==> src/rtl/multicycle_pkg.sv <==
`default_nettype none
// ============================================================================
// Module      : multicycle_pkg
// Description : Shared types and constants for the multicycle control unit:
//               FSM state encoding, opcode map, ALU operation encodings and
//               datapath mux select values.
// Revision    : 1.0 - initial release
// ============================================================================
package multicycle_pkg;

    // Opcode field width that the constant map below is written against.
    localparam int c_OP_W = 5;

    typedef enum logic [3:0] {
        S_FETCH    = 4'd0,
        S_DECODE   = 4'd1,
        S_EXEC_R   = 4'd2,
        S_EXEC_I   = 4'd3,
        S_ALU_WB   = 4'd4,
        S_MEM_ADDR = 4'd5,
        S_MEM_RD   = 4'd6,
        S_MEM_WB   = 4'd7,
        S_MEM_WR   = 4'd8,
        S_BRANCH   = 4'd9,
        S_JUMP     = 4'd10,
        S_HALT     = 4'd11,
        S_TRAP     = 4'd12
    } state_t;

    // Opcodes
    localparam logic [c_OP_W-1:0] c_OP_ADD  = 5'b00000;
    localparam logic [c_OP_W-1:0] c_OP_SUB  = 5'b00001;
    localparam logic [c_OP_W-1:0] c_OP_AND  = 5'b00010;
    localparam logic [c_OP_W-1:0] c_OP_OR   = 5'b00011;
    localparam logic [c_OP_W-1:0] c_OP_SLT  = 5'b00100;
    localparam logic [c_OP_W-1:0] c_OP_ADDI = 5'b00101;
    localparam logic [c_OP_W-1:0] c_OP_LW   = 5'b00110;
    localparam logic [c_OP_W-1:0] c_OP_SW   = 5'b00111;
    localparam logic [c_OP_W-1:0] c_OP_BEQ  = 5'b01000;
    localparam logic [c_OP_W-1:0] c_OP_J    = 5'b01001;
    localparam logic [c_OP_W-1:0] c_OP_HALT = 5'b11111;

    // ALU operations
    localparam logic [3:0] c_ALU_ADD = 4'b0000;
    localparam logic [3:0] c_ALU_SUB = 4'b0001;
    localparam logic [3:0] c_ALU_AND = 4'b0010;
    localparam logic [3:0] c_ALU_OR  = 4'b0011;
    localparam logic [3:0] c_ALU_SLT = 4'b0100;

    // PC source select
    localparam logic [1:0] c_PCSRC_ALU    = 2'b00;
    localparam logic [1:0] c_PCSRC_ALUOUT = 2'b01;
    localparam logic [1:0] c_PCSRC_JUMP   = 2'b10;

    // ALU B-operand select
    localparam logic [1:0] c_SRCB_REGB  = 2'b00;
    localparam logic [1:0] c_SRCB_FOUR  = 2'b01;
    localparam logic [1:0] c_SRCB_IMM   = 2'b10;
    localparam logic [1:0] c_SRCB_IMMSH = 2'b11;

    // Register-register ALU instructions (write back to rd).
    function automatic logic isRAlu(input logic [c_OP_W-1:0] op);
        return (op == c_OP_ADD) || (op == c_OP_SUB) || (op == c_OP_AND) ||
               (op == c_OP_OR)  || (op == c_OP_SLT);
    endfunction

endpackage
`default_nettype wire

==> src/rtl/multicycle_aludec.sv <==
`default_nettype none
// ============================================================================
// Module      : multicycle_aludec
// Description : Combinational map from the latched opcode to the ALU
//               operation used in the EXEC_R state. Non-R opcodes map to ADD.
// Ports       : op         - latched opcode
//               aluControl - ALU operation encoding
// Revision    : 1.0 - initial release
// ============================================================================
module multicycle_aludec
    import multicycle_pkg::*;
#(
    parameter int ALUCTRL_WIDTH = 4
) (
    input  logic [c_OP_W-1:0]        op,
    output logic [ALUCTRL_WIDTH-1:0] aluControl
);

    always_comb begin
        aluControl = ALUCTRL_WIDTH'(c_ALU_ADD);
        case (op)
            c_OP_SUB: aluControl = ALUCTRL_WIDTH'(c_ALU_SUB);
            c_OP_AND: aluControl = ALUCTRL_WIDTH'(c_ALU_AND);
            c_OP_OR:  aluControl = ALUCTRL_WIDTH'(c_ALU_OR);
            c_OP_SLT: aluControl = ALUCTRL_WIDTH'(c_ALU_SLT);
            default:  aluControl = ALUCTRL_WIDTH'(c_ALU_ADD);
        endcase
    end

endmodule
`default_nettype wire

==> src/rtl/multicycle_ctrl.sv <==
`default_nettype none
// ============================================================================
// Module      : multicycle_ctrl
// Description : Multicycle control unit. Moore FSM sequencing each
//               instruction through fetch / decode / execute / memory /
//               write-back, with a memReady handshake on memory states and a
//               wrapping retired-instruction counter.
// Ports       : clk, reset (async, active-high)
//               opCode, zero, memReady            - status inputs
//               memRead, memWrite, iorD, irWrite,
//               pcWrite, pcSrc, aluSrcA, aluSrcB,
//               aluControl, regWrite, regDst,
//               memToReg                          - datapath controls
//               instrDone, retired, halted        - retirement status
//               illegalOp                         - only with the macro below
// Macro       : MULTICYCLE_ILLEGAL_TRAP_EN - illegal opcodes enter a terminal
//               TRAP state instead of retiring as a NOP.
// Revision    : 1.0 - initial release
// ============================================================================
module multicycle_ctrl
    import multicycle_pkg::*;
#(
    parameter int OP_WIDTH      = 5,
    parameter int ALUCTRL_WIDTH = 4,
    parameter int CNT_WIDTH     = 16
) (
    input  logic                     clk,
    input  logic                     reset,
    input  logic [OP_WIDTH-1:0]      opCode,
    input  logic                     zero,
    input  logic                     memReady,
    output logic                     memRead,
    output logic                     memWrite,
    output logic                     iorD,
    output logic                     irWrite,
    output logic                     pcWrite,
    output logic [1:0]               pcSrc,
    output logic                     aluSrcA,
    output logic [1:0]               aluSrcB,
    output logic [ALUCTRL_WIDTH-1:0] aluControl,
    output logic                     regWrite,
    output logic                     regDst,
    output logic                     memToReg,
    output logic                     instrDone,
    output logic [CNT_WIDTH-1:0]     retired,
    output logic                     halted
`ifdef MULTICYCLE_ILLEGAL_TRAP_EN
    ,
    output logic                     illegalOp
`endif
);

    state_t                     r_state;
    logic [c_OP_W-1:0]          r_opLatch;
    logic [CNT_WIDTH-1:0]       r_retired;

    state_t                     w_nextState;
    logic                       w_instrDone;
    logic [c_OP_W-1:0]          w_opNow;
    logic [ALUCTRL_WIDTH-1:0]   w_aluR;

    assign w_opNow = c_OP_W'(opCode);

    multicycle_aludec #(
        .ALUCTRL_WIDTH (ALUCTRL_WIDTH)
    ) u_aludec (
        .op         (r_opLatch),
        .aluControl (w_aluR)
    );

    // Next state and retirement. DECODE dispatches on the live opcode since
    // the latch only captures it at the end of that cycle.
    always_comb begin
        w_nextState = r_state;
        w_instrDone = 1'b0;
        case (r_state)
            S_FETCH:    if (memReady) w_nextState = S_DECODE;
            S_DECODE: begin
                if (isRAlu(w_opNow)) begin
                    w_nextState = S_EXEC_R;
                end else begin
                    case (w_opNow)
                        c_OP_ADDI:       w_nextState = S_EXEC_I;
                        c_OP_LW, c_OP_SW: w_nextState = S_MEM_ADDR;
                        c_OP_BEQ:        w_nextState = S_BRANCH;
                        c_OP_J:          w_nextState = S_JUMP;
                        c_OP_HALT:       w_nextState = S_HALT;
                        default: begin
`ifdef MULTICYCLE_ILLEGAL_TRAP_EN
                            w_nextState = S_TRAP;
`else
                            // Illegal opcode retires as a NOP.
                            w_nextState = S_FETCH;
                            w_instrDone = 1'b1;
`endif
                        end
                    endcase
                end
            end
            S_EXEC_R, S_EXEC_I: w_nextState = S_ALU_WB;
            S_ALU_WB: begin
                w_nextState = S_FETCH;
                w_instrDone = 1'b1;
            end
            S_MEM_ADDR: w_nextState = (r_opLatch == c_OP_LW) ? S_MEM_RD : S_MEM_WR;
            S_MEM_RD:   if (memReady) w_nextState = S_MEM_WB;
            S_MEM_WB: begin
                w_nextState = S_FETCH;
                w_instrDone = 1'b1;
            end
            S_MEM_WR: begin
                if (memReady) begin
                    w_nextState = S_FETCH;
                    w_instrDone = 1'b1;
                end
            end
            S_BRANCH, S_JUMP: begin
                w_nextState = S_FETCH;
                w_instrDone = 1'b1;
            end
            S_HALT:     w_nextState = S_HALT;
            S_TRAP:     w_nextState = S_TRAP;
            default:    w_nextState = S_FETCH;
        endcase
    end

    always_ff @(posedge clk or posedge reset) begin
        if (reset) begin
            r_state   <= S_FETCH;
            r_opLatch <= '0;
            r_retired <= '0;
        end else begin
            r_state <= w_nextState;
            if (r_state == S_DECODE) begin
                r_opLatch <= w_opNow;
            end
            if (w_instrDone) begin
                r_retired <= r_retired + CNT_WIDTH'(1);
            end
        end
    end

    // Output decode of the registered state. The state register sits in
    // FETCH during reset, so everything is explicitly masked by reset.
    always_comb begin
        memRead    = 1'b0;
        memWrite   = 1'b0;
        iorD       = 1'b0;
        irWrite    = 1'b0;
        pcWrite    = 1'b0;
        pcSrc      = c_PCSRC_ALU;
        aluSrcA    = 1'b0;
        aluSrcB    = c_SRCB_REGB;
        aluControl = ALUCTRL_WIDTH'(c_ALU_ADD);
        regWrite   = 1'b0;
        regDst     = 1'b0;
        memToReg   = 1'b0;
        halted     = 1'b0;
        case (r_state)
            S_FETCH: begin
                memRead = 1'b1;
                aluSrcB = c_SRCB_FOUR;
                irWrite = memReady;
                pcWrite = memReady;
            end
            S_DECODE:   aluSrcB = c_SRCB_IMMSH;
            S_EXEC_R: begin
                aluSrcA    = 1'b1;
                aluControl = w_aluR;
            end
            S_EXEC_I, S_MEM_ADDR: begin
                aluSrcA = 1'b1;
                aluSrcB = c_SRCB_IMM;
            end
            S_ALU_WB: begin
                regWrite = 1'b1;
                regDst   = isRAlu(r_opLatch);
            end
            S_MEM_RD: begin
                memRead = 1'b1;
                iorD    = 1'b1;
            end
            S_MEM_WB: begin
                regWrite = 1'b1;
                memToReg = 1'b1;
            end
            S_MEM_WR: begin
                memWrite = 1'b1;
                iorD     = 1'b1;
            end
            S_BRANCH: begin
                aluSrcA    = 1'b1;
                aluControl = ALUCTRL_WIDTH'(c_ALU_SUB);
                pcSrc      = c_PCSRC_ALUOUT;
                pcWrite    = zero;
            end
            S_JUMP: begin
                pcSrc   = c_PCSRC_JUMP;
                pcWrite = 1'b1;
            end
            S_HALT:     halted = 1'b1;
            default: ;
        endcase
        if (reset) begin
            memRead    = 1'b0;
            memWrite   = 1'b0;
            iorD       = 1'b0;
            irWrite    = 1'b0;
            pcWrite    = 1'b0;
            pcSrc      = 2'b00;
            aluSrcA    = 1'b0;
            aluSrcB    = 2'b00;
            aluControl = '0;
            regWrite   = 1'b0;
            regDst     = 1'b0;
            memToReg   = 1'b0;
            halted     = 1'b0;
        end
    end

    assign instrDone = w_instrDone & ~reset;
    assign retired   = r_retired;

`ifdef MULTICYCLE_ILLEGAL_TRAP_EN
    assign illegalOp = (r_state == S_TRAP) & ~reset;
`endif

endmodule
`default_nettype wire
==> config.mk <==
export PLATFORM = ihp-sg13g2
export DESIGN_NAME = multicycle_ctrl
export DESIGN_NICKNAME = d
export VERILOG_FILES = /design/src/rtl/multicycle_pkg.sv /design/src/rtl/multicycle_aludec.sv /design/src/rtl/multicycle_ctrl.sv
export SDC_FILE = /design/constraint.sdc
export NUM_CORES = 1
export LEC_CHECK = 0
export BUFFER_PORTS_ARGS = -buffer_cell sg13g2_buf_1
export CORE_AREA = 20 20 104 107
export DETAILED_ROUTE_END_ITERATION = 16
export DIE_AREA = 0 0 124 127
export MAX_ROUTING_LAYER = Metal4
export PLACE_DENSITY_LB_ADDON = 0.25
export SLEW_MARGIN = 40
export SYNTH_ARGS = -nofsm -noshare
export SYNTH_HDL_FRONTEND = slang
export SYNTH_SLANG_ARGS = --single-unit
==> constraint.sdc <==
create_clock -name clk -period 2.6 [get_ports clk]
set_input_delay 0.78 -clock clk [delete_from_list [all_inputs] [get_ports clk]]
set_output_delay 0.78 -clock clk [all_outputs]
set_load 0.005 [all_outputs]
==> ihp-sg13g2_excerpts/config.mk <==
# From ihp-sg13g2/config.mk (excerpt)
# The design's config.mk overrides what is set with ?=.
export DONT_USE_CELLS += \
sg13g2_lgcp_1 \
sg13g2_sighold \
sg13g2_slgcp_1 \
sg13g2_dfrbp_2
export CORE_MARGIN ?= 17.5
export PLACE_DENSITY ?= 0.65
export MIN_ROUTING_LAYER    ?= Metal2
export MAX_ROUTING_LAYER    ?= Metal5
==> ihp-sg13g2_excerpts/tech.lef <==
# From ihp-sg13g2/lef/sg13g2_tech.lef (excerpt)
LAYER Metal2
  TYPE ROUTING ;
  DIRECTION VERTICAL ;
  PITCH 0.48 ;
  WIDTH 0.20 ;
END Metal2
LAYER Metal3
  TYPE ROUTING ;
  DIRECTION HORIZONTAL ;
  PITCH 0.42 ;
  WIDTH 0.20 ;
END Metal3
LAYER Metal4
  TYPE ROUTING ;
  DIRECTION VERTICAL ;
  PITCH 0.48 ;
  WIDTH 0.20 ;
END Metal4
LAYER Metal5
  TYPE ROUTING ;
  DIRECTION HORIZONTAL ;
  PITCH 0.42 ;
  WIDTH 0.20 ;
END Metal5
# From ihp-sg13g2/lef/sg13g2_stdcell.lef (excerpt)
SITE CoreSite
  CLASS CORE ;
  SIZE 0.48 BY 3.78 ;
END CoreSite
==> ihp-sg13g2_excerpts/setRC.tcl <==
# From ihp-sg13g2/setRC.tcl (excerpt)
# kohm/um and pF/um, for estimates until the routed wires are extracted.
set_layer_rc -layer Metal2 -resistance 2.53519E-03 -capacitance 1.69121E-04
set_layer_rc -layer Metal3 -resistance 1.54329E-03 -capacitance 1.82832E-04
set_layer_rc -layer Metal4 -resistance 6.31424E-04 -capacitance 1.66454E-04
set_layer_rc -layer Metal5 -resistance 6.84051E-04 -capacitance 8.57431E-05
set_wire_rc -signal -resistance 2.07259E-03 -capacitance 1.73072E-04
set_wire_rc -clock -resistance 2.48603E-03 -capacitance 1.44812E-04
==> ihp-sg13g2_excerpts/cells.lib <==
/* Parts of the Liberty data used for synthesis and timing (excerpt, values as in the source).
   Cells: for some kinds of gate, the type with the most instances after synthesis of the first run.
   It also covers part of the worst setup path after layout of the first run. Some of that path's
   arcs have their delay table, with only the index points near the path's slews and loads. Of an
   arc's conditions, only those that set its delay on the path are kept. The other tables are
   samples, cut to their first index points. Other cells, attributes and tables are omitted. */
/* ihp-sg13g2/lib/sg13g2_stdcell_typ_1p20V_25C.lib */
library (sg13g2_stdcell_typ_1p20V_25C) {
  delay_model : table_lookup;
  capacitive_load_unit (1,pf);
  leakage_power_unit : "1pW";
  time_unit : "1ns";
  voltage_unit : "1V";
  nom_temperature : 25;
  nom_voltage : 1.2;
  operating_conditions (sg13g2_stdcell_typ_1p20V_25C) {
    process : 1;
    temperature : 25;
    voltage : 1.2;
  }
  power_lut_template (POWER_7x7ds1) {
    variable_1 : input_transition_time;
    variable_2 : total_output_net_capacitance;
  }
  lu_table_template (TIMING_DELAY_7x7ds1) {
    variable_1 : input_net_transition;
    variable_2 : total_output_net_capacitance;
  }
  power_lut_template (passive_POWER_7x1ds1) {
    variable_1 : input_transition_time;
  }
  cell (sg13g2_buf_1) {
    area : 7.2576;
    pin (X) {
      direction : "output";
      function : "A";
      max_capacitance : 0.3;
      timing () {
        related_pin : "A";
        timing_sense : positive_unate;
        timing_type : combinational;
        cell_rise (TIMING_DELAY_7x7ds1) {
          index_1 ("0.0186, 0.0966, 0.174");
          index_2 ("0.001, 0.0234, 0.039");
          values ( \
            "0.0497009, 0.115315, 0.158891", \
            "0.0829743, 0.149228, 0.192875", \
            "0.103788, 0.170779, 0.214343" \
          );
        }
        cell_fall (TIMING_DELAY_7x7ds1) {
          index_1 ("0.0186, 0.0966, 0.174");
          index_2 ("0.001, 0.0234, 0.039");
          values ( \
            "0.0526983, 0.107891, 0.142774", \
            "0.0854813, 0.142136, 0.177085", \
            "0.105421, 0.163464, 0.198522" \
          );
        }
      }
    }
    pin (A) {
      direction : "input";
      capacitance : 0.00226339;
    }
  }
  cell (sg13g2_dfrbpq_1) {
    area : 48.9888;
    cell_leakage_power : 510.516;
    pin (Q) {
      direction : "output";
      function : "IQ";
      max_capacitance : 0.3;
    }
    pin (CLK) {
      direction : "input";
      capacitance : 0.00276968;
      internal_power () {
        rise_power (passive_POWER_7x1ds1) {
          index_1 ("0.0186, 0.0966");
          values ( \
            "0.0110468, 0.0106605" \
          );
        }
      }
    }
    pin (D) {
      direction : "input";
      capacitance : 0.00141962;
    }
    pin (RESET_B) {
      direction : "input";
      capacitance : 0.00508666;
    }
    ff (IQ,IQN) {
      clear : "RESET_B'";
      clocked_on : "CLK";
      next_state : "D";
    }
  }
  cell (sg13g2_inv_1) {
    area : 5.4432;
    pin (Y) {
      direction : "output";
      function : "!(A)";
      max_capacitance : 0.3;
      timing () {
        related_pin : "A";
        timing_sense : negative_unate;
        timing_type : combinational;
        cell_rise (TIMING_DELAY_7x7ds1) {
          index_1 ("0.0186, 0.0966, 0.174");
          index_2 ("0.001, 0.0234");
          values ( \
            "0.0205647, 0.0848969", \
            "0.0398334, 0.127379", \
            "0.0494593, 0.16103" \
          );
        }
      }
    }
    pin (A) {
      direction : "input";
      capacitance : 0.00286745;
    }
  }
  cell (sg13g2_nand2_1) {
    area : 7.2576;
    cell_leakage_power : 81.2456;
    pin (Y) {
      direction : "output";
      function : "!(A*B)";
      max_capacitance : 0.3;
      timing () {
        related_pin : "A";
        timing_sense : negative_unate;
        timing_type : combinational;
        cell_fall (TIMING_DELAY_7x7ds1) {
          index_1 ("0.0186, 0.0966, 0.174");
          index_2 ("0.001, 0.0234, 0.039");
          values ( \
            "0.0301493, 0.124142, 0.187883", \
            "0.0529312, 0.165599, 0.230177", \
            "0.0657727, 0.201198, 0.27019" \
          );
        }
      }
    }
    pin (A) {
      direction : "input";
      capacitance : 0.00288593;
    }
    pin (B) {
      direction : "input";
      capacitance : 0.00297812;
    }
  }
  cell (sg13g2_nor2_1) {
    area : 7.2576;
    cell_leakage_power : 82.9235;
    pin (Y) {
      direction : "output";
      function : "!(A+B)";
      max_capacitance : 0.3;
      timing () {
        related_pin : "B";
        timing_sense : negative_unate;
        timing_type : combinational;
        cell_rise (TIMING_DELAY_7x7ds1) {
          index_1 ("0.0966, 0.174");
          index_2 ("0.001, 0.0234");
          values ( \
            "0.0583183, 0.203188", \
            "0.0706742, 0.236449" \
          );
        }
      }
    }
    pin (A) {
      direction : "input";
      capacitance : 0.00304068;
    }
    pin (B) {
      direction : "input";
      capacitance : 0.00291906;
    }
  }
  cell (sg13g2_o21ai_1) {
    area : 9.072;
    cell_leakage_power : 126.64;
    pin (Y) {
      direction : "output";
      function : "!((A1+A2)*B1)";
      max_capacitance : 0.3;
      timing () {
        related_pin : "B1";
        timing_sense : negative_unate;
        timing_type : combinational;
        when : "(!A1 * A2)";
        cell_rise (TIMING_DELAY_7x7ds1) {
          index_1 ("0.0186, 0.0966");
          index_2 ("0.001, 0.0234");
          values ( \
            "0.0262113, 0.103863", \
            "0.049992, 0.147256" \
          );
        }
      }
    }
    pin (A1) {
      direction : "input";
      capacitance : 0.00337155;
    }
    pin (A2) {
      direction : "input";
      capacitance : 0.0033406;
    }
    pin (B1) {
      direction : "input";
      capacitance : 0.00320963;
    }
  }
  cell (sg13g2_xnor2_1) {
    area : 14.5152;
    cell_leakage_power : 194.767;
    pin (Y) {
      direction : "output";
      function : "!(A^B)";
      max_capacitance : 0.3;
      internal_power () {
        related_pin : "B";
        rise_power (POWER_7x7ds1) {
          index_1 ("0.0186, 0.0966");
          index_2 ("0.001, 0.0234");
          values ( \
            "0.00795466, 0.0079216", \
            "0.00761747, 0.00777512" \
          );
        }
      }
    }
    pin (A) {
      direction : "input";
      capacitance : 0.00562179;
    }
    pin (B) {
      direction : "input";
      capacitance : 0.00508831;
    }
  }
}
* Word-level counts from Yosys, hierarchy flattened
Cells that the tools add are included.
W data, S select, Z words.
** Cells by class
- Mux-type cells :: 38
- Bitwise operators :: 2
- Eq/ne operators :: 30
- Reductions and logical operators :: 21
- Add/subtract/negate cells :: 1
** Operators by type and width (count)
- $pmux W4 S8 :: 1
- $eq A5 B3 Y1 const B :: 6
- $mux W4 :: 6
- $mux W1 :: 22
- $eq A4 B4 Y1 const B :: 5
- $eq A5 B2 Y1 const B :: 4
- $pmux W4 S5 :: 1
- $add A16 B1 Y16 const B :: 1
- $eq A4 B3 Y1 const B :: 4
- $pmux W3 S4 :: 1
- $reduce_or A2 Y1 :: 6
- $eq A5 B1 Y1 const B :: 2
- $eq A5 B4 Y1 const B :: 2
- $logic_not A5 Y1 :: 2
- $eq A4 B2 Y1 const B :: 2
- $logic_or A1 B1 Y1 :: 8
- $pmux W4 S2 :: 1
- $reduce_or A4 Y1 :: 2
- $ne A2 B2 Y1 const B :: 3
- $pmux W1 S3 :: 2
- $pmux W2 S3 :: 1
- $reduce_or A6 Y1 :: 1
- $eq A5 B5 Y1 const B :: 1
- $eq A4 B1 Y1 const B :: 1
- 6 further kinds :: 7
** Storage, ports and cells
- Input bits :: 9
- Register bits :: 25
- Logic and storage cells :: 95
- Output and inout port bits :: 35

* Logic depth before layout (Yosys ltp)
Gate-level depths: netlist of the first run.
- Depth in word-level cells :: 8
- Mapped depth :: 8
- Gate-level depth less buffers :: 6

* By module
From an unflattened synthesis of the first run, not the netlist that was laid out.
** Unflattened totals
- Cells, all modules :: 194
- Area total of the unflattened synthesis :: 2966.4 µm²
** By module, submodules not included
- multicycle_ctrl :: cells each 187, times used 1, area each 2886.6 µm², sequential area each 1224.7 µm²
- multicycle_aludec :: cells each 7, times used 1, area each 79.8 µm², sequential area each 0.0 µm²

* Worst setup path before layout of the first run
No wires, ideal clock.
- Path type :: input-to-output
- From :: input reset
- To :: output pcWrite
- Data arrival time :: 1.808 ns
- Data required time :: 1.820 ns
- Buffers on the path :: 1
- Stages on the path :: 6
- Path slack :: 0.012 ns
- Cell sequence :: buf_1 -> inv_1 -> nand2_1 -> nor2_1 -> nand2_1 -> o21ai_1
** On the way
- Cells in the longest elaborated chain, start to end :: 1
** RTL lines
- from (decl) :: line multicycle_ctrl.sv:28 : input logic reset,
- $mux W1 :: line multicycle_ctrl.sv:204 : if (reset) begin
- to (decl) :: line multicycle_ctrl.sv:36 : output logic pcWrite,
No other way between the ends.

* Worst setup path after layout of the first run
Same ends and word-level chain as after synthesis.

* The excerpt's cells in the synthesized netlist of the first run
** Instances and area
- dfrbpq_1 :: count 25, area 1224.7 µm²
- nand2_1 :: count 20, area 145.2 µm²
- nor2_1 :: count 16, area 116.1 µm²
- xnor2_1 :: count 14, area 203.2 µm²
- o21ai_1 :: count 10, area 90.7 µm²
- buf_1 :: count 7, area 50.8 µm²
- inv_1 :: count 7, area 38.1 µm²
- other types (21) :: count 80, area 879.8 µm²
- all cells :: count 179, area 2748.7 µm²

* Worst setup path after layout of the first run, arc by arc
With extracted wires. A load is pins plus wire; the timer also models wire resistance, so a delay can differ from the table's value at that load.
** Start of the path
- Path type :: input-to-output
- Input arrival :: 0.7800 ns
** Arcs
- buf_1 :: timing arc A->X, transitions fall->fall, input wire delay 0.0000 ns, input transition 0.0001 ns, fanout 2, load 0.0082 pF, cell delay 0.0624 ns, arrival at the output 0.8425 ns
- buf_1 :: timing arc A->X, transitions fall->fall, input wire delay 0.0000 ns, input transition 0.0337 ns, fanout 8, load 0.0338 pF, cell delay 0.1374 ns, arrival at the output 0.9800 ns
- inv_1 :: timing arc A->Y, transitions fall->rise, input wire delay 0.0004 ns, input transition 0.1099 ns, fanout 2, load 0.0064 pF, cell delay 0.0634 ns, arrival at the output 1.0438 ns
- nand2_1 :: timing arc A->Y, transitions rise->fall, input wire delay 0.0000 ns, input transition 0.0491 ns, fanout 5, load 0.0184 pF, cell delay 0.1176 ns, arrival at the output 1.1613 ns
- nor2_1 :: timing arc B->Y, transitions fall->rise, input wire delay 0.0001 ns, input transition 0.1310 ns, fanout 3, load 0.0182 pF, cell delay 0.1820 ns, arrival at the output 1.3434 ns
- nand2_1 :: timing arc B->Y, transitions rise->fall, input wire delay 0.0001 ns, input transition 0.1763 ns, fanout 1, load 0.0036 pF, cell delay 0.0888 ns, arrival at the output 1.4323 ns
- o21ai_1 :: timing arc B1->Y, transitions fall->rise, input wire delay 0.0000 ns, input transition 0.0509 ns, fanout 1, load 0.0029 pF, cell delay 0.0434 ns, arrival at the output 1.4758 ns
- buf_1 :: timing arc A->X, transitions rise->rise, input wire delay 0.0000 ns, input transition 0.0720 ns, fanout 1, load 0.0077 pF, cell delay 0.0922 ns, arrival at the output 1.5680 ns
** At the end point
- Data arrival time :: 1.5680 ns
- Data required time :: 1.8200 ns
- Path slack :: 0.2520 ns

==> flow_metrics.tcl, run 1 <==
set metrics [dict create \
    first_global_vias 1349 \
    place_inst 224 \
    setup_viol 0 \
    overflow 0 \
    io_pins 44 \
    clock_sinks 25 \
    drv_fanout 0 \
    die_area_um2 15750 \
    switchingPower_mw 0.3770 \
    numCtsBuffers 5 \
    worstHoldEndpoint "retired[15]" \
    routed_wl_um 5280 \
    p_sw_frac 0.2900 \
    hold_viol 0 \
    fin_ws_ns 0.2520 \
    holdBufCountCts 0 \
    sequentialPowerShare 0.574 \
    nWellTaps 0 \
    yosys_register_bits 25 \
    fillCellCount 438 \
    rsz0062_at_grt "no" \
    nNetsFinal 240 \
    min_from "retired[15]" \
    place_ws_ns 0.2543 \
    period_needed_ns 2.348 \
    period_share 0.9031 \
    drive_gt1_frac 0.03448 \
    combPwrFrac 0.307 \
    htreeDepth 2 \
    place_congestion 0.6403 \
    dieHeight_um 127 \
    cts_tree "built" \
    fin_util 0.4530 \
    dp_hpwl_um 4238 \
    cp.arrival_ns 1.57 \
    finalNonFillerCells 232 \
    whs_path_depth 1 \
    slew_headroom 0.9017 \
    grt_pass1_wl_um 8258 \
    worst_pin_slew_ns 0.2464 \
    peakVddDrop_v 0.002376 \
    p_leak_nw 246.5 \
    crit_type "in2out" \
    synth_nets 188 \
    route.detailed.drc 0 \
    status "completed" \
    maxCapViolCount 0 \
    vias_per_cell 5.728 \
    critPathLaunchType "input pin" \
    grt.total_usage 0.06390 \
    die_x_um 124 \
    clk_latency_ns 0.19 \
    rr_startpoint "r_state[2]" \
    yosysUniqueCellTypes 28 \
    path_clk_slew_ns 0.04 \
    rr_worst_depth 7 \
    end_kind "output pin" \
    root_buffer "buf_4" \
    fp-row-count 22 \
    maxSlewViolCount 0 \
    rr_endpoint "retired[8]" \
    grt_max_degree 9 \
    cts_buffer_depth 2 \
    drt_iter0_drc 35 \
    cts_setup_buffers 0 \
    seq_area_frac_synth 0.4456 \
    power.internal_mw 0.9230 \
    yosys_warnings 1 \
    final_antenna_net_count 0 \
    min_path_type "reg2reg" \
    reg2reg_slack_ns 0.95 \
    critPathMaxFanout 8 \
    tns_ns 0 \
    core-area_um2 6946 \
    synthesis.area_um2 2749 \
    ctsResizeCount 0 \
    fmax_mhz 425.9 \
    cellPowerDensity_nw_per_um2 413.3 \
    initial_core_util 0.3958 \
    grt_antenna_before_repair 0 \
    p_clk_frac 0.120 \
    io_buffers 42 \
    n_antenna_cell 0 \
    avgRoutedWirePerCell_um 22.76 \
    cp.required_ns 1.82 \
    finalClockSkew_ns 0.004772 \
    dr.pass1.iters 4 \
    synth_area_per_cell_um2 15.36 \
    syn_inst 179 \
    area_growth_pct 14.46 \
    via_count 1329 \
]
-- synth_stat cells --
cell type	instances	share of area
nand2b_2	1	0.0053
mux2_1	4	0.026
xnor2_1	14	0.074
nand3_1	19	0.063
a22oi_1	4	0.016
nand2b_1	4	0.013
o21ai_1	10	0.033
tielo	1	0.0026
nor3_2	1	0.0059
a21o_1	3	0.014
buf_8	1	0.0086
and4_1	5	0.026
inv_1	7	0.014
nor4_1	3	0.012
nand4_1	6	0.024
a21oi_2	1	0.0053
nor3_1	7	0.023
nand3b_1	1	0.0046
a21oi_1	4	0.013
and2_1	5	0.017
nand2_1	20	0.053
buf_1	7	0.018
nor2b_1	5	0.017
buf_2	1	0.0033
xor2_1	2	0.011
nor2_1	16	0.042
or4_1	2	0.011
dfrbpq_1	25	0.45
-- metal layers --
metal,track usage,up-vias,wire length [um]
Metal2,0.1192,581,3032
Metal5,-,-,0
Metal1,-,744,-
Metal4,0,0,30
Metal3,0.07022,4,2218
-- how the worst max path moves through the flow --
| stage | from | end | slack [ns] | cells past startpoint |
|---|---|---|---|---|
| 2_1_floorplan | reset | pcWrite | 0.01 | 6 |
| 3_3_place_gp | reset | aluControl[0] | 0.28 | 6 |
| 3_5_place_dp | reset | pcWrite | 0.25 | 8 |
| 4_1_cts | reset | pcWrite | 0.25 | 8 |
| 5_1_grt | reset | pcWrite | 0.15 | 8 |
| 6_report | reset | pcWrite | 0.25 | 8 |
-- through the flow --
stage                     power (mW)  instance area (um^2)  hold WS, ns
after floorplan                1.035                  2749       0.2680
after global placement         1.160                  3057       0.2691
after detailed placement       1.156                  3057       0.2732
after CTS                      1.311                  3146       0.2857
after global routing           1.377                  3146       0.3049
final                          1.300                  3146       0.2794
-- kinds of logic after synthesis --
logic type / count (synthesis) / synth area share
compound gates: 22 / 0.08114
xor+xnor: 16 / 0.08449
buf+inv: 16 / 0.04423
flops: 25 / 0.4456
mux: 4 / 0.02640
other cells: 1 / 0.002640
simple gates: 95 / 0.3155
-- registers in the layout, indices dropped and copies added, names as in the netlist --
signal	flops
retired	16
r_opLatch	5
r_state	4
-- placed cells by master (no fill, tap or decap), types with 2 or more instances in the layout --
master and n:
xnor2_1 14, mux2_1 4, nand2b_1 4, o21ai_1 10
nand3_1 19, nor2b_1 5, or4_1 2, nand4_1 6
inv_1 10, a21oi_1 4, buf_1 54, nand2_1 20
a22oi_1 4, xor2_1 2, nor3_1 7, and4_1 5
nor2_1 16, a21o_1 3, dfrbpq_1 25, buf_4 5
and2_1 5, nor4_1 3
-- worst max-delay path, cell delays in order --
cell and delay (ns):
buf_1 0.06, buf_1 0.14, inv_1 0.06, nand2_1 0.12, nor2_1 0.18, nand2_1 0.09
o21ai_1 0.04, buf_1 0.09
-- power groups by stage --
| stage | clock [mW] | sequential (mW) | combinational [mW] |
|---|---|---|---|
| 2_1_floorplan | 0 | 0.728 | 0.307 |
| 3_3_place_gp | 0 | 0.753 | 0.407 |
| 3_5_place_dp | 0 | 0.752 | 0.404 |
| 4_1_cts | 0.161 | 0.747 | 0.403 |
| 5_1_grt | 0.176 | 0.756 | 0.444 |
| 6_report | 0.156 | 0.746 | 0.399 |
-- layout make-up --
type | count | area (um^2) | share of cell area
Clock buffer | 5 | 72.58 | 0.02307
Clock inverter | 3 | 16.33 | 0.005190
Inverter | 7 | 38.10 | 0.01211
Multi-Input combinational cell | 137 | 1395 | 0.4435
Sequential cell | 25 | 1225 | 0.3893
Tie cell | 1 | 7.258 | 0.002307
Timing Repair Buffer | 54 | 391.9 | 0.1246
Note: power is estimated with default switching activity, not from simulation.
==> inputs of run 2 (changes only) <==
- BUFFER_PORTS_ARGS: -buffer_cell sg13g2_buf_1 -> default
- DONT_BUFFER_PORTS: default -> 1
- GPL_ROUTABILITY_DRIVEN: default -> 0
==> run 2 against run 1 <==
  * Worst hold slack better by 0.030 ns
  * Power fell by 2.9%
  * Clock power about the same
==> flow_metrics.tcl, run 2 (same netlist as run 1, synthesis figures left out) <==
set metrics [dict create \
    status "completed" \
    final_antenna_net_count 0 \
    dp_hpwl_um 4351 \
    finalPower_mw 1.262 \
    die_area_um2 15750 \
    critPathLaunchType "input pin" \
    hold_viol 0 \
    path_clk_slew_ns 0.04 \
    via_count 1286 \
    end_kind "output pin" \
    die_x_um 124 \
    path_cells "nor3_1 -> nand3_1 -> nor2_1 -> a21o_1" \
    final_common_cell "dfrbpq_1" \
    grt_antenna_before_repair 0 \
    routed_wl_um 5354 \
    p_leak_nw 265.4 \
    fmax_mhz 463.3 \
    worstHoldEndpoint "retired[12]" \
    nWellTaps 0 \
    power.internal_mw 0.8957 \
    crit_family "simple AND/OR/NAND/NOR gates" \
    dr.pass1.iters 4 \
    io_buffers 0 \
    overflow 0 \
    maxCapViolCount 0 \
    htreeDepth 2 \
    grt.total_usage 0.06617 \
    drt_iter0_drc 117 \
    ctsResizeCount 0 \
    cp.arrival_ns 1.38 \
    slew_headroom 0.8938 \
    p_sw_frac 0.2902 \
    tns_ns 0 \
    switchingPower_mw 0.3664 \
    peakVddDrop_v 0.002746 \
    cp.required_ns 1.82 \
    first_global_vias 1270 \
    io_pins 44 \
    root_buffer "buf_4" \
    sequentialPowerShare 0.597 \
    grt_max_degree 10 \
    cts_buffer_depth 2 \
    maxSlewViolCount 0 \
    vias_per_cell 6.804 \
    cpPeakStageDelay_ns 0.18 \
    fin_area_um2 2834 \
    holdBufCountCts 0 \
    largest_reg_flops 16 \
    min_path_type "reg2reg" \
    finalClockSkew_ns 0.002382 \
    drv_fanout 0 \
    rr_startpoint "r_state[2]" \
    reg2reg_slack_ns 0.96 \
    rr_worst_depth 7 \
    min_from "retired[12]" \
    n_antenna_cell 0 \
    clk_latency_ns 0.19 \
    whs_path_depth 1 \
    cts_setup_buffers 0 \
    combPwrFrac 0.280 \
    period_share 0.8301 \
    critPathMaxFanout 9 \
    crit_type "in2out" \
    worst_pin_slew_ns 0.2663 \
    rr_endpoint "retired[15]" \
    cellPowerDensity_nw_per_um2 445.4 \
    core-area_um2 6946 \
    nNetsFinal 197 \
    dieHeight_um 127 \
    grt_pass1_wl_um 8352 \
    cts_tree "built" \
    setup_viol 0 \
    critPathBufInv 0 \
    rsz0062_at_grt "no" \
    p_clk_frac 0.123 \
    cp_slowest_cell "nand3_1" \
    layout_common_cells "dfrbpq_1 (25), nand2_1 (20), nand3_1 (19)" \
    period_needed_ns 2.158 \
    fin_util 0.4080 \
    route.detailed.drc 0 \
    avgRoutedWirePerCell_um 28.33 \
    clock_sinks 25 \
    drive_gt1_frac 0.04233 \
    area_growth_pct 3.102 \
    initial_core_util 0.3958 \
    fp-row-count 22 \
    numCtsBuffers 5 \
    placed_cell_area_um2 2745 \
]
## run 2: cell types whose count changed in the layout (fill, tap and decap cells not counted)
cell / before / now
buf_1: 54 / 11
## run 2: through the flow
stage	setup slack, ns	hold slack [ns]	instances
2_1_floorplan	0.01204	0.2680	179
3_3_place_gp	0.4531	0.2924	181
3_5_place_dp	0.4409	0.2951	181
4_1_cts	0.4335	0.3201	189
5_1_grt	0.3675	0.3327	189
6_report	0.4416	0.3096	189
## run 2: worst max-delay path by stage
| stage | start | to | slack [ns] | cells after the start |
|---|---|---|---|---|
| 2_1_floorplan | reset | pcWrite | 0.01 | 6 |
| 3_3_place_gp | reset | aluControl[0] | 0.45 | 4 |
| 3_5_place_dp | reset | aluControl[0] | 0.44 | 4 |
| 5_1_grt | reset | aluControl[0] | 0.37 | 4 |
| 6_report | reset | aluControl[0] | 0.44 | 4 |
| 4_1_cts | reset | aluControl[0] | 0.43 | 4 |
## run 2: area by class of cell
cell class                      instances  area, um^2
Fill cell                             438        4111
Multi-Input combinational cell        137        1395
Sequential cell                        25        1225
Timing Repair Buffer                   11       79.83
Clock buffer                            5       72.58
Inverter                                7       38.10
Clock inverter                          3       16.33
Tie cell                                1       7.258
## run 2: worst register-to-register path, delay by kind of cell, from the launching register on
kind                      cells  stage delay [ns]
AOI/OAI and AO/OA             2             0.36
DFF                           1             0.27
buffers and inverters         2             0.39
and+or+nand+nor               2             0.38
xor gates and xnor gates      1             0.12
## run 2: layer usage
layer	GRT usage	wire length, um	share of wire
Metal3	0.07200	2287	0.43
Metal5	-	0	0
Metal2	0.1244	2995	0.56
Metal4	0	71	0.013
## run 2: power groups by stage
stage / Clock (mW) / Combinational (mW) / Sequential [mW]
after floorplan: 0 / 0.307 / 0.728
final: 0.155 / 0.353 / 0.754
after global placement: 0 / 0.350 / 0.761
after detailed placement: 0 / 0.353 / 0.762
after global routing: 0.176 / 0.394 / 0.766
after CTS: 0.161 / 0.356 / 0.756
